$ cat src/rtl/seq_shiftadd_mult.sv
// ---------------------------------------------------------------------------
// seq_shiftadd_mult
//
// Iterative shift-add multiplier. Each BUSY cycle consumes BITS_PER_CYCLE
// multiplier bits, LSB first, and adds the matching shifted copies of the
// multiplicand into an accumulator. Operands may be unsigned or two's
// complement. In halved-precision mode the operands are treated as two
// packed WIDTH/2-bit lanes that are multiplied independently, with each
// lane's result occupying its own WIDTH-bit field of the product.
//
// Ports
//   clk              in   clock, all state changes on the rising edge
//   rst              in   synchronous active-high reset
//   in_valid         in   operands and mode bits are valid
//   in_ready         out  block is idle and can accept a job
//   multiplicand     in   [WIDTH-1:0] operand A
//   multiplier       in   [WIDTH-1:0] operand B (the scanned operand)
//   signed_mode      in   1 = two's-complement operands, 0 = unsigned
//   halved_precision in   1 = two packed WIDTH/2 x WIDTH/2 lanes
//   out_valid        out  product is valid and held until out_ready
//   out_ready        in   consumer accepts the product
//   product          out  [2*WIDTH-1:0] registered result
//
// Latency from accept edge to out_valid: WIDTH/BITS_PER_CYCLE cycles in
// full mode, WIDTH/(2*BITS_PER_CYCLE) in halved mode.
// ---------------------------------------------------------------------------
module seq_shiftadd_mult #(
    parameter int WIDTH          = 8,
    parameter int BITS_PER_CYCLE = 1
) (
    input  logic                 clk,
    input  logic                 rst,
    input  logic                 in_valid,
    output logic                 in_ready,
    input  logic [WIDTH-1:0]     multiplicand,
    input  logic [WIDTH-1:0]     multiplier,
    input  logic                 signed_mode,
    input  logic                 halved_precision,
    output logic                 out_valid,
    input  logic                 out_ready,
    output logic [2*WIDTH-1:0]   product
);

    localparam int HALF      = WIDTH / 2;
    localparam int ITER_FULL = WIDTH / BITS_PER_CYCLE;
    localparam int ITER_HALF = HALF / BITS_PER_CYCLE;
    localparam int CNT_W     = $clog2(ITER_FULL);

    localparam logic [CNT_W-1:0] LAST_FULL = CNT_W'(ITER_FULL - 1);
    localparam logic [CNT_W-1:0] LAST_HALF = CNT_W'(ITER_HALF - 1);

    // Both lanes must finish in a whole number of iterations, which also
    // guarantees the full-width scan does.
    if ((WIDTH < 4) || ((WIDTH % 2) != 0) || (BITS_PER_CYCLE < 1) ||
        ((HALF % BITS_PER_CYCLE) != 0)) begin : gBadParams
        $error("seq_shiftadd_mult: WIDTH must be even and >= 4, BITS_PER_CYCLE must divide WIDTH/2");
    end

    typedef enum logic [1:0] {
        IDLE,
        BUSY,
        DONE
    } stateT;

    // Extend an operand to the full accumulator width.
    function automatic logic [2*WIDTH-1:0] extendFull(input logic [WIDTH-1:0] a,
                                                      input logic             isSigned);
        extendFull = {{WIDTH{isSigned & a[WIDTH-1]}}, a};
    endfunction

    // Extend a half-width lane operand to its WIDTH-bit lane accumulator.
    function automatic logic [WIDTH-1:0] extendLane(input logic [HALF-1:0] a,
                                                    input logic            isSigned);
        extendLane = {{HALF{isSigned & a[HALF-1]}}, a};
    endfunction

    stateT              state;
    logic [CNT_W-1:0]   count;
    logic [2*WIDTH-1:0] acc;
    logic [2*WIDTH-1:0] accNext;

    // Latched job. mcand holds the extended multiplicand, pre-shifted by the
    // bits already consumed; in halved mode each lane shifts within its own
    // WIDTH-bit field. mplier shifts right so the bits due this iteration
    // always sit at [BITS_PER_CYCLE-1:0] (lane lo) and [HALF +: BITS_PER_CYCLE]
    // (lane hi).
    logic [2*WIDTH-1:0] mcand;
    logic [WIDTH-1:0]   mplier;
    logic               signedReg;
    logic               halvedReg;

    logic               lastIter;
    logic               negTerm;
    logic [2*WIDTH-1:0] accFull;
    logic [WIDTH-1:0]   accLo;
    logic [WIDTH-1:0]   accHi;

    assign in_ready = (state == IDLE) && !rst;

    // One iteration of the shift-add. Full and lane sums are formed side by
    // side; the lane sums are separate WIDTH-bit additions, so no carry or
    // borrow can cross between lanes.
    always_comb begin
        lastIter = (count == (halvedReg ? LAST_HALF : LAST_FULL));
        negTerm  = 1'b0;
        accFull  = acc;
        accLo    = acc[WIDTH-1:0];
        accHi    = acc[2*WIDTH-1:WIDTH];
        for (int j = 0; j < BITS_PER_CYCLE; j++) begin
            // The top bit of the final iteration is the operand MSB, which has
            // negative weight in two's complement.
            negTerm = signedReg && lastIter && (j == BITS_PER_CYCLE - 1);
            if (mplier[j]) begin
                accFull = negTerm ? (accFull - (mcand << j)) : (accFull + (mcand << j));
                accLo   = negTerm ? (accLo - (mcand[WIDTH-1:0] << j))
                                  : (accLo + (mcand[WIDTH-1:0] << j));
            end
            if (mplier[HALF + j]) begin
                accHi = negTerm ? (accHi - (mcand[2*WIDTH-1:WIDTH] << j))
                                : (accHi + (mcand[2*WIDTH-1:WIDTH] << j));
            end
        end
        accNext = halvedReg ? {accHi, accLo} : accFull;
    end

    // Control, accumulator and result register.
    always_ff @(posedge clk) begin
        if (rst) begin
            state     <= IDLE;
            out_valid <= 1'b0;
            product   <= '0;
            acc       <= '0;
            count     <= '0;
        end else begin
            unique case (state)
                IDLE: begin
                    if (in_valid) begin
                        acc   <= '0;
                        count <= '0;
                        state <= BUSY;
                    end
                end
                BUSY: begin
                    acc   <= accNext;
                    count <= count + 1'b1;
                    if (lastIter) begin
                        product   <= accNext;
                        out_valid <= 1'b1;
                        state     <= DONE;
                    end
                end
                DONE: begin
                    if (out_ready) begin
                        out_valid <= 1'b0;
                        state     <= IDLE;
                    end
                end
                default: state <= IDLE;
            endcase
        end
    end

    // Operand registers: loaded at accept, shifted while BUSY. They carry no
    // reset because nothing reads them outside a job.
    always_ff @(posedge clk) begin
        if (state == IDLE && in_valid) begin
            mcand     <= halved_precision
                         ? {extendLane(multiplicand[WIDTH-1:HALF], signed_mode),
                            extendLane(multiplicand[HALF-1:0], signed_mode)}
                         : extendFull(multiplicand, signed_mode);
            mplier    <= multiplier;
            signedReg <= signed_mode;
            halvedReg <= halved_precision;
        end else if (state == BUSY) begin
            mcand  <= halvedReg
                      ? {mcand[2*WIDTH-1:WIDTH] << BITS_PER_CYCLE,
                         mcand[WIDTH-1:0] << BITS_PER_CYCLE}
                      : (mcand << BITS_PER_CYCLE);
            mplier <= mplier >> BITS_PER_CYCLE;
        end
    end

endmodule

$ cat config.mk
export PLATFORM = ihp-sg13g2
export DESIGN_NAME = seq_shiftadd_mult
export DESIGN_NICKNAME = d
export VERILOG_FILES = /design/src/rtl/seq_shiftadd_mult.sv
export SDC_FILE = /design/constraint.sdc
export NUM_CORES = 1
export LEC_CHECK = 0
export BUFFER_PORTS_ARGS = -buffer_cell sg13g2_buf_1
export CAP_MARGIN = 0
export CORE_MARGIN = 22
export CORE_UTILIZATION = 38
export CTS_CLUSTER_SIZE = 8
export DETAILED_ROUTE_END_ITERATION = 10
export GPL_TIMING_DRIVEN = 1
export HOLD_SLACK_MARGIN = 0.05
export PLACE_DENSITY_LB_ADDON = 0.2
export RECOVER_POWER = 100
export SETUP_SLACK_MARGIN = 0.5
export SLEW_MARGIN = 25
export SYNTH_ARGS = -nofsm -noshare
export SYNTH_HDL_FRONTEND = slang
export SYNTH_SLANG_ARGS = --single-unit
export TNS_END_PERCENT = 30
$ cat constraint.sdc
create_clock -name clk -period 4.15 [get_ports clk]
set_clock_uncertainty 0.05 [all_clocks]
set_input_delay 0 -clock clk [delete_from_list [all_inputs] [get_ports clk]]
set_output_delay 0 -clock clk [all_outputs]
set_load 0.02 [all_outputs]
==> results.md, run 1 <==
* Status: finished, violations left
* Violated checks: fanout limit
* Post-route ant nets at 0
* Min cycle time layout at 3.021 ns
* Post-layout util at 0.4538
* Max-fanout violation count at 1
* Fin crit share at 0.7281
* Slowest cell on crit path: nor2_1
* Hold crit path type: primary input to register
* Pre-CTS setup slack at approximately 1.3 ns
* Slew @ Worst Pin at ~0.4 ns
* Grt total ovfl at 0
* Peak VDD IR at about 6.3 mV
* Netlist Area Pre-Place at 0.009549 mm²
* Worst skew pair latency at ~0.30 ns
* Total wire length at ~21,000 µm
* Setup_tns at 0 ns
* Die Wd at between 200 and 250 µm
* Final Hold Viols at 0
* Share of the synthesized area in the top cell type at 0.3284
* Vias in the first global route at between 5,000 and 6,000
* Antenna cells at 0
* RePlAce Congestion at 0.5024
* Tap cells at 0
* Wire per inst at approximately 25 µm
* Number of port buffers at 39
* Sw frac at 0.2514
* Worst path required time at around 4.3 ns
* Final Max Slew Viols at 0
* CP Capture Type: register
* Worst path most repeated cell: a21o_1
* Syn. warnings at 1
* CTS HTree Levels at 4
* Clk slew on worst S/H paths at 0.03 ns
* Max_cap viols at 0
* CP arrival at 3.14 ns
* Max incr delay on CP at approximately 0.34 ns
* Largest net degree at the start of global routing at 17
* Share of cells above drive strength 1 at 0.02941
* Yosys reg bits at 64
* Resized Gates After CTS at 0
* Clock group share of total power at 0.359
* Crit path launch type: register
* Core Area at 0.02455 mm²
* WHS Endpoint: mplier[7]$_SDFFCE_PN0P_
* Die ar. at between 0.04 and 0.05 mm²
* Logic pwr share at 0.216
* Seq pwr share at 0.426
* Leak at roughly 0.89 µW
* Ordered list of cells on the worst path: nand3_1, nor2_1, buf_1, buf_1, a21o_1, a221oi_1, o21ai_1, a21o_1, a221oi_1, nor3_1, a21o_1, nand4_1, nor4_1, mux2_1, o21ai_1
* Synthesized area per cell at roughly 13 µm²
* Drt pass-1 iters at 4
* RSZ-0062 raised after global routing: false
* Die Y at ~200 µm
* Synth cell types at 37
* Remaining routing DRC violations at 0
* Row count at around 40
* Sw power at approximately 560 µW
* Net count, final at between 800 and 900
* Num Clock Sinks at between 60 and 70
* Total Power at 2241 µW
* Setup slack, reg-to-reg at roughly 1.1 ns
* Tot GR Track Use at 0.06942
* First-pass GRT wire length at ~34,000 µm
* DP Wirelength at around 17,000 µm
* Worst-path maximum fanout at 8
* CTS Buf Count at 17
* Worst setup margin at 1.129 ns
* Reg-to-reg critical path startpoint: count[0]$_SDFFE_PP0P_
* FMAX at approximately 330 MHz
* Synth Instances at just over 700
* Top Ports at 40
* Vias per cell at 6.167
* R2r worst-path depth at 15
* Synth-to-Final Area Change at 16.66%
* Synth top area cells: dfrbpq_1 33%, nand2_1 6.4%, xnor2_1 5.9%, o21ai_1 5.9%, a21oi_1 5.6%
* Via count at between 5,000 and 6,000
* Maximum clock path buffer count at 2
* Cell taking the most area after synthesis: dfrbpq_1
* Setup bufs post-CTS at 0
* Worst Min Path Start: multiplier[7]
* Initial antenna violation count at 0
* Iter 0 DRT Violations at ~260
* Final setup fails at 0
* P_int at 1677 µW
* Reg2reg end: product[15]$_SDFFE_PP0P_
* CTS tree: built
* Hold Path Depth at 4
* Rel. slew slack at 0.8402
* Critical path class: register to register
* Post-synthesis sequential area ratio at 0.3284
* Root Driver: buf_8
* Power per cell area at 201.2 mW/mm²
* Starting Density at 0.3890
## Yosys cell counts
cell type / instances
a21o_1: 8
a21oi_1: 59
a21oi_2: 3
a221oi_1: 15
a22oi_1: 29
and2_1: 9
and3_1: 9
and3_2: 1
and4_1: 3
buf_1: 50
buf_16: 1
buf_2: 6
buf_4: 5
buf_8: 7
dfrbpq_1: 64
inv_1: 27
mux2_1: 8
nand2_1: 84
nand2_2: 1
nand2b_1: 20
nand3_1: 41
nand3b_1: 14
nand4_1: 5
nor2_1: 59
nor2_2: 2
nor2b_1: 13
nor3_1: 30
nor3_2: 4
nor4_1: 5
nor4_2: 3
o21ai_1: 62
or2_1: 9
or3_1: 7
or4_1: 1
tiehi: 1
xnor2_1: 39
xor2_1: 14
## registers in the layout, indices dropped and copies added, names as in the netlist
register / count
acc: 16
state: 2
mplier: 8
product: 16
out_valid: 1
halvedReg: 1
mcand: 16
count: 3
signedReg: 1
## how the worst max path moves through the flow
stage,from,endpoint
after floorplan,halvedReg$_DFFE_PP_,product[15]$_SDFFE_PP0P_
after global placement,count[0]$_SDFFE_PP0P_,product[15]$_SDFFE_PP0P_
after detailed placement,count[0]$_SDFFE_PP0P_,product[15]$_SDFFE_PP0P_
after CTS,count[1]$_SDFFE_PP0P_,product[15]$_SDFFE_PP0P_
after global routing,count[0]$_SDFFE_PP0P_,product[15]$_SDFFE_PP0P_
final,count[0]$_SDFFE_PP0P_,product[15]$_SDFFE_PP0P_
## cells by family (layout without fill, tap and decap cells)
group | Yosys count | in the layout | synth area share
buffers and inverters | 96 | 165 | 0.08874
other | 1 | 64 | 0.0007601
XOR/XNOR | 53 | 53 | 0.08057
flip-flops | 64 | 64 | 0.3284
AND/OR/NAND/NOR | 320 | 320 | 0.3004
AO/OA/AOI/OAI | 176 | 176 | 0.1859
multiplexers | 8 | 8 | 0.01520
## worst max-delay path, delay by kind of cell, from the launching register on
family	cells	cell delay, ns
AND/OR/NAND/NOR	5	1.14
buffers and inverters	2	0.46
multiplexers	1	0.21
AO/OA/AOI/OAI	7	0.82
flip-flops	1	0.23
## routing by layer
layer | GRT usage | wire length, µm | share of wire
Metal4 | 0 | 608 | 0.029
Metal3 | 0.1094 | 9155 | 0.44
Metal2 | 0.1757 | 11110 | 0.53
Metal5 | 0 | 0 | 0
## placed cells by master, fill, tap and decap left out
master and count:
buf_1 94, nand2_1 85, dfrbpq_1 64, tiehi 64, o21ai_1 62, nor2_1 60
a21oi_1 60, nand3_1 41, xnor2_1 39, nor3_1 32, a22oi_1 29, inv_1 27
dlygate4sd3_1 27, nand2b_1 20, buf_16 16, a221oi_1 15, xor2_1 14, nand3b_1 14
nor2b_1 13, and3_1 9, or2_1 9, and2_1 9, mux2_1 8, a21o_1 8
or3_1 7, nor4_1 6, nand4_1 5, and4_1 3, nor4_2 2, nor3_2 2
a21oi_2 2, and3_2 1, or4_1 1, nor2_2 1, buf_8 1
## area by class of cell
| cell class | instances | area, µm² |
|---|---|---|
| fill | 1550 | 13410 |
| multi-input combinational | 557 | 5521 |
| sequential | 64 | 3135 |
| timing repair buffer | 121 | 1123 |
| clock buffer | 17 | 749.3 |
| tie | 64 | 464.5 |
| inverter | 27 | 147.0 |
## power by group through the flow
stage	combinational, µW	clock (µW)	sequential [µW]
2_1_floorplan	404	0	927
3_3_place_gp	453	0	960
3_5_place_dp	460	0	961
4_1_cts	480	817	954
5_1_grt	535	842	962
6_report	483	804	954
## repair_timing
item | CTS | global route
endpoints found under the setup margin | 0 | 0
hold buffers | 27 | 0
endpoints found under the hold margin | 33 | 0
## per-stage QoR
step	instance area [µm²]	hold WS, ns	cells
3_3_place_gp	9988	0.1237	806
3_5_place_dp	9988	0.1335	806
5_1_grt	11140	0.1894	850
6_report	11140	0.2060	850
4_1_cts	11180	0.1756	850
2_1_floorplan	10010	0.06033	781
Note: power is estimated with default switching activity, not from simulation.
==> inputs of run 2 (changes only) <==
Clock period 4.15 ns to 2.7 ns, I/O delays scaled along.
==> results.md, run 2 (same netlist as run 1, synthesis figures left out) <==
* Max incr delay on CP at 0.22 ns (-0.12 ns)
* Most used cells in the layout excluding fill and tap cells: 142 x buf_1, 84 x nand2_1, 64 x tiehi, 62 x o21ai_1
* Vias per cell at 6.234 (+1.1%)
* WHS at 0.2030 ns (-0.002980 ns)
* CP Capture Type: register
* Die ar. at 0.04101 mm² (unchanged)
* RSZ-0062 raised after global routing: true
* Peak VDD IR at 7.320 mV (+16%)
* Maximum clock path buffer count at 2 (unchanged)
* CTS Buf Count at 17 (unchanged)
* Number of port buffers at 39 (unchanged)
* Slowest cell on crit path: dfrbpq_1
* Grt total ovfl at 0 (unchanged)
* Setup_tns at 0 ns (unchanged)
* DP Area at 0.01012 mm² (+1.4%)
* Worst path most repeated cell: buf_1
* Min cycle time layout at 2.481 ns (-0.5407 ns)
* Top Ports at 40 (unchanged)
* Iter 0 DRT Violations at 355 (+36%)
* Initial antenna violation count at 0 (unchanged)
* Die Y at 202.5 µm (unchanged)
* CTS tree: built
* Fin crit share at 0.9188 (+0.1907)
* FMAX at 403.1 MHz (+22%)
* Leak at 0.8535 µW (-3.7%)
* Biggest regs: acc (16), mcand (16), product (16)
* Via count at 5,723 (+9.2%)
* Status: finished, violations left
* CP arrival at 2.60 ns (-0.54 ns)
* Buf/Inv on CP at 5 (+3)
* RePlAce Congestion at 0.5048 (+0.48%)
* Worst-path maximum fanout at 7 (-1)
* Share of cells above drive strength 1 at 0.07407 (+0.04466)
* Starting Density at 0.3890 (unchanged)
* Drt pass-1 iters at 5 (+1)
* Fin area at 0.01185 mm² (+6.4%)
* Setup slack, reg-to-reg at 0.22 ns (-0.91 ns)
* Synth-to-Final Area Change at 24.11%
* Rel. slew slack at 0.8231 (-0.01706)
* Number of cells after detailed placement at 824 (+2.2%)
* Tot GR Track Use at 0.07515 (+0.005726)
* First-pass GRT wire length at 36,160 µm (+6.8%)
* Final Hold Viols at 0 (unchanged)
* Post-Layout Cell Count at 918 (+8.0%)
* Num Clock Sinks at 64 (unchanged)
* Vias in the first global route at 5,502 (+4.3%)
* Critical path class: register to register
* Worst path top cell family by delay: simple AND/OR/NAND/NOR gates
* Reg2reg end: product[9]$_SDFFE_PP0P_
* Root Driver: buf_8
* Die Wd at 202.5 µm (unchanged)
* Hold Path Depth at 4 (unchanged)
* Hold crit path type: primary input to register
* Slew @ Worst Pin at 0.4435 ns (+0.04277 ns)
* Max-fanout violation count at 1 (unchanged)
* Net count, final at 942 (+7.8%)
* Worst Min Path Start: multiplier[3]
* Final setup fails at 0 (unchanged)
* Worst path required time at 2.82 ns (-1.45 ns)
* Post-route ant nets at 0 (unchanged)
* Row count at 41 (unchanged)
* Wire per inst at 25.35 µm (+3.2%)
* DP Wirelength at 17,510 µm (+5.2%)
* Max_cap viols at 0 (unchanged)
* Reg-to-reg critical path startpoint: count[2]$_SDFFE_PP0P_
* Violated checks: fanout limit
* Clk slew on worst S/H paths at 0.03 ns (about the same)
* Ordered list of cells on the worst path: xor2_1, buf_1, nand2_1, buf_4, buf_2, and2_1, xnor2_1, a22oi_1, nor3_1, a221oi_1, buf_1, o21ai_1, buf_1, and3_1, nor3_2, o21ai_1, nand3_1, a21oi_1
* Crit path launch type: register
* Final Max Slew Viols at 0 (unchanged)
* Tap cells at 0 (unchanged)
* Antenna cells at 0 (unchanged)
* Largest net degree at the start of global routing at 17 (unchanged)
* Worst skew pair latency at 0.30 ns (about the same)
* Core Area at 0.02455 mm² (unchanged)
* # fillers at 1,503 (-3.0%)
* Power per cell area at 300.7 mW/mm² (+49%)
* Total wire length at 23,270 µm (+11%)
* CTS HTree Levels at 4 (unchanged)
* R2r worst-path depth at 18 (+3)
* WHS Endpoint: mplier[3]$_DFFE_PP_
* Most common cell after layout, fill and taps aside: buf_1
* Post-layout util at 0.4828 (+0.02897)
* Remaining routing DRC violations at 0 (unchanged)
-- run 2: cell count changes in the layout (fill, tap and decap cells not counted), sizes merged --
cell	change
buf	+68
-- run 2: worst max-delay path by stage --
stage                                from                  endpoint  slack, ns  cells after the start
floorplan             halvedReg$_DFFE_PP_  product[15]$_SDFFE_PP0P_       0.52                     16
global placement    count[2]$_SDFFE_PP0P_  product[15]$_SDFFE_PP0P_       0.07                     14
detailed placement  count[2]$_SDFFE_PP0P_  product[15]$_SDFFE_PP0P_       0.01                     14
CTS                   halvedReg$_DFFE_PP_  product[15]$_SDFFE_PP0P_       0.38                     17
global route        count[2]$_SDFFE_PP0P_      acc[13]$_SDFFE_PP0P_       0.07                     19
finish              count[2]$_SDFFE_PP0P_   product[9]$_SDFFE_PP0P_       0.22                     18
-- run 2: repair_timing --
item,in CTS,in global routing
resized for setup,29,10
hold buffers,27,0
setup buffers,40,10
pin swaps,30,26
endpoints found under the setup margin,20,22
hold endpoints to repair,34,0
-- run 2: routing by layer --
| layer | routed length [µm] | share of wire | global-route usage |
|---|---|---|---|
| Metal2 | 12080 | 0.52 | 0.1928 |
| Metal3 | 9980 | 0.43 | 0.1145 |
| Metal4 | 1195 | 0.051 | 0.002358 |
| Metal5 | 16 | 0.00069 | 0 |
-- run 2: worst register-to-register path: cells and delay by family, from the launching register on --
family          cells  stage delay [ns]
buf+inv             5             0.56
compound gates      5             0.53
simple gates        6             0.69
flops               1             0.22
xor+xnor            2             0.31
-- run 2: final cells by class --
type / instances / area [µm²] / area share
clock buffer: 17 / 749.3 / 0.06323
timing repair buffer: 189 / 1713 / 0.1445
multi-input combinational: 557 / 5634 / 0.4754
tie: 64 / 464.5 / 0.03919
sequential: 64 / 3144 / 0.2653
inverter: 27 / 147.0 / 0.01240
-- run 2: through the flow --
stage               worst slack (ns)  total power, µW
floorplan                     0.5196             2047
global placement             0.07464             2185
detailed placement           0.01034             2202
CTS                           0.3833             3551
global route                 0.06625             3719
finish                        0.2192             3564
-- run 2: report_power, final --
part	switching [µW]	total [µW]	internal (µW)
Sequential	80.3	1470	1390
Clock	360	1250	885
Combinational	480	844	363
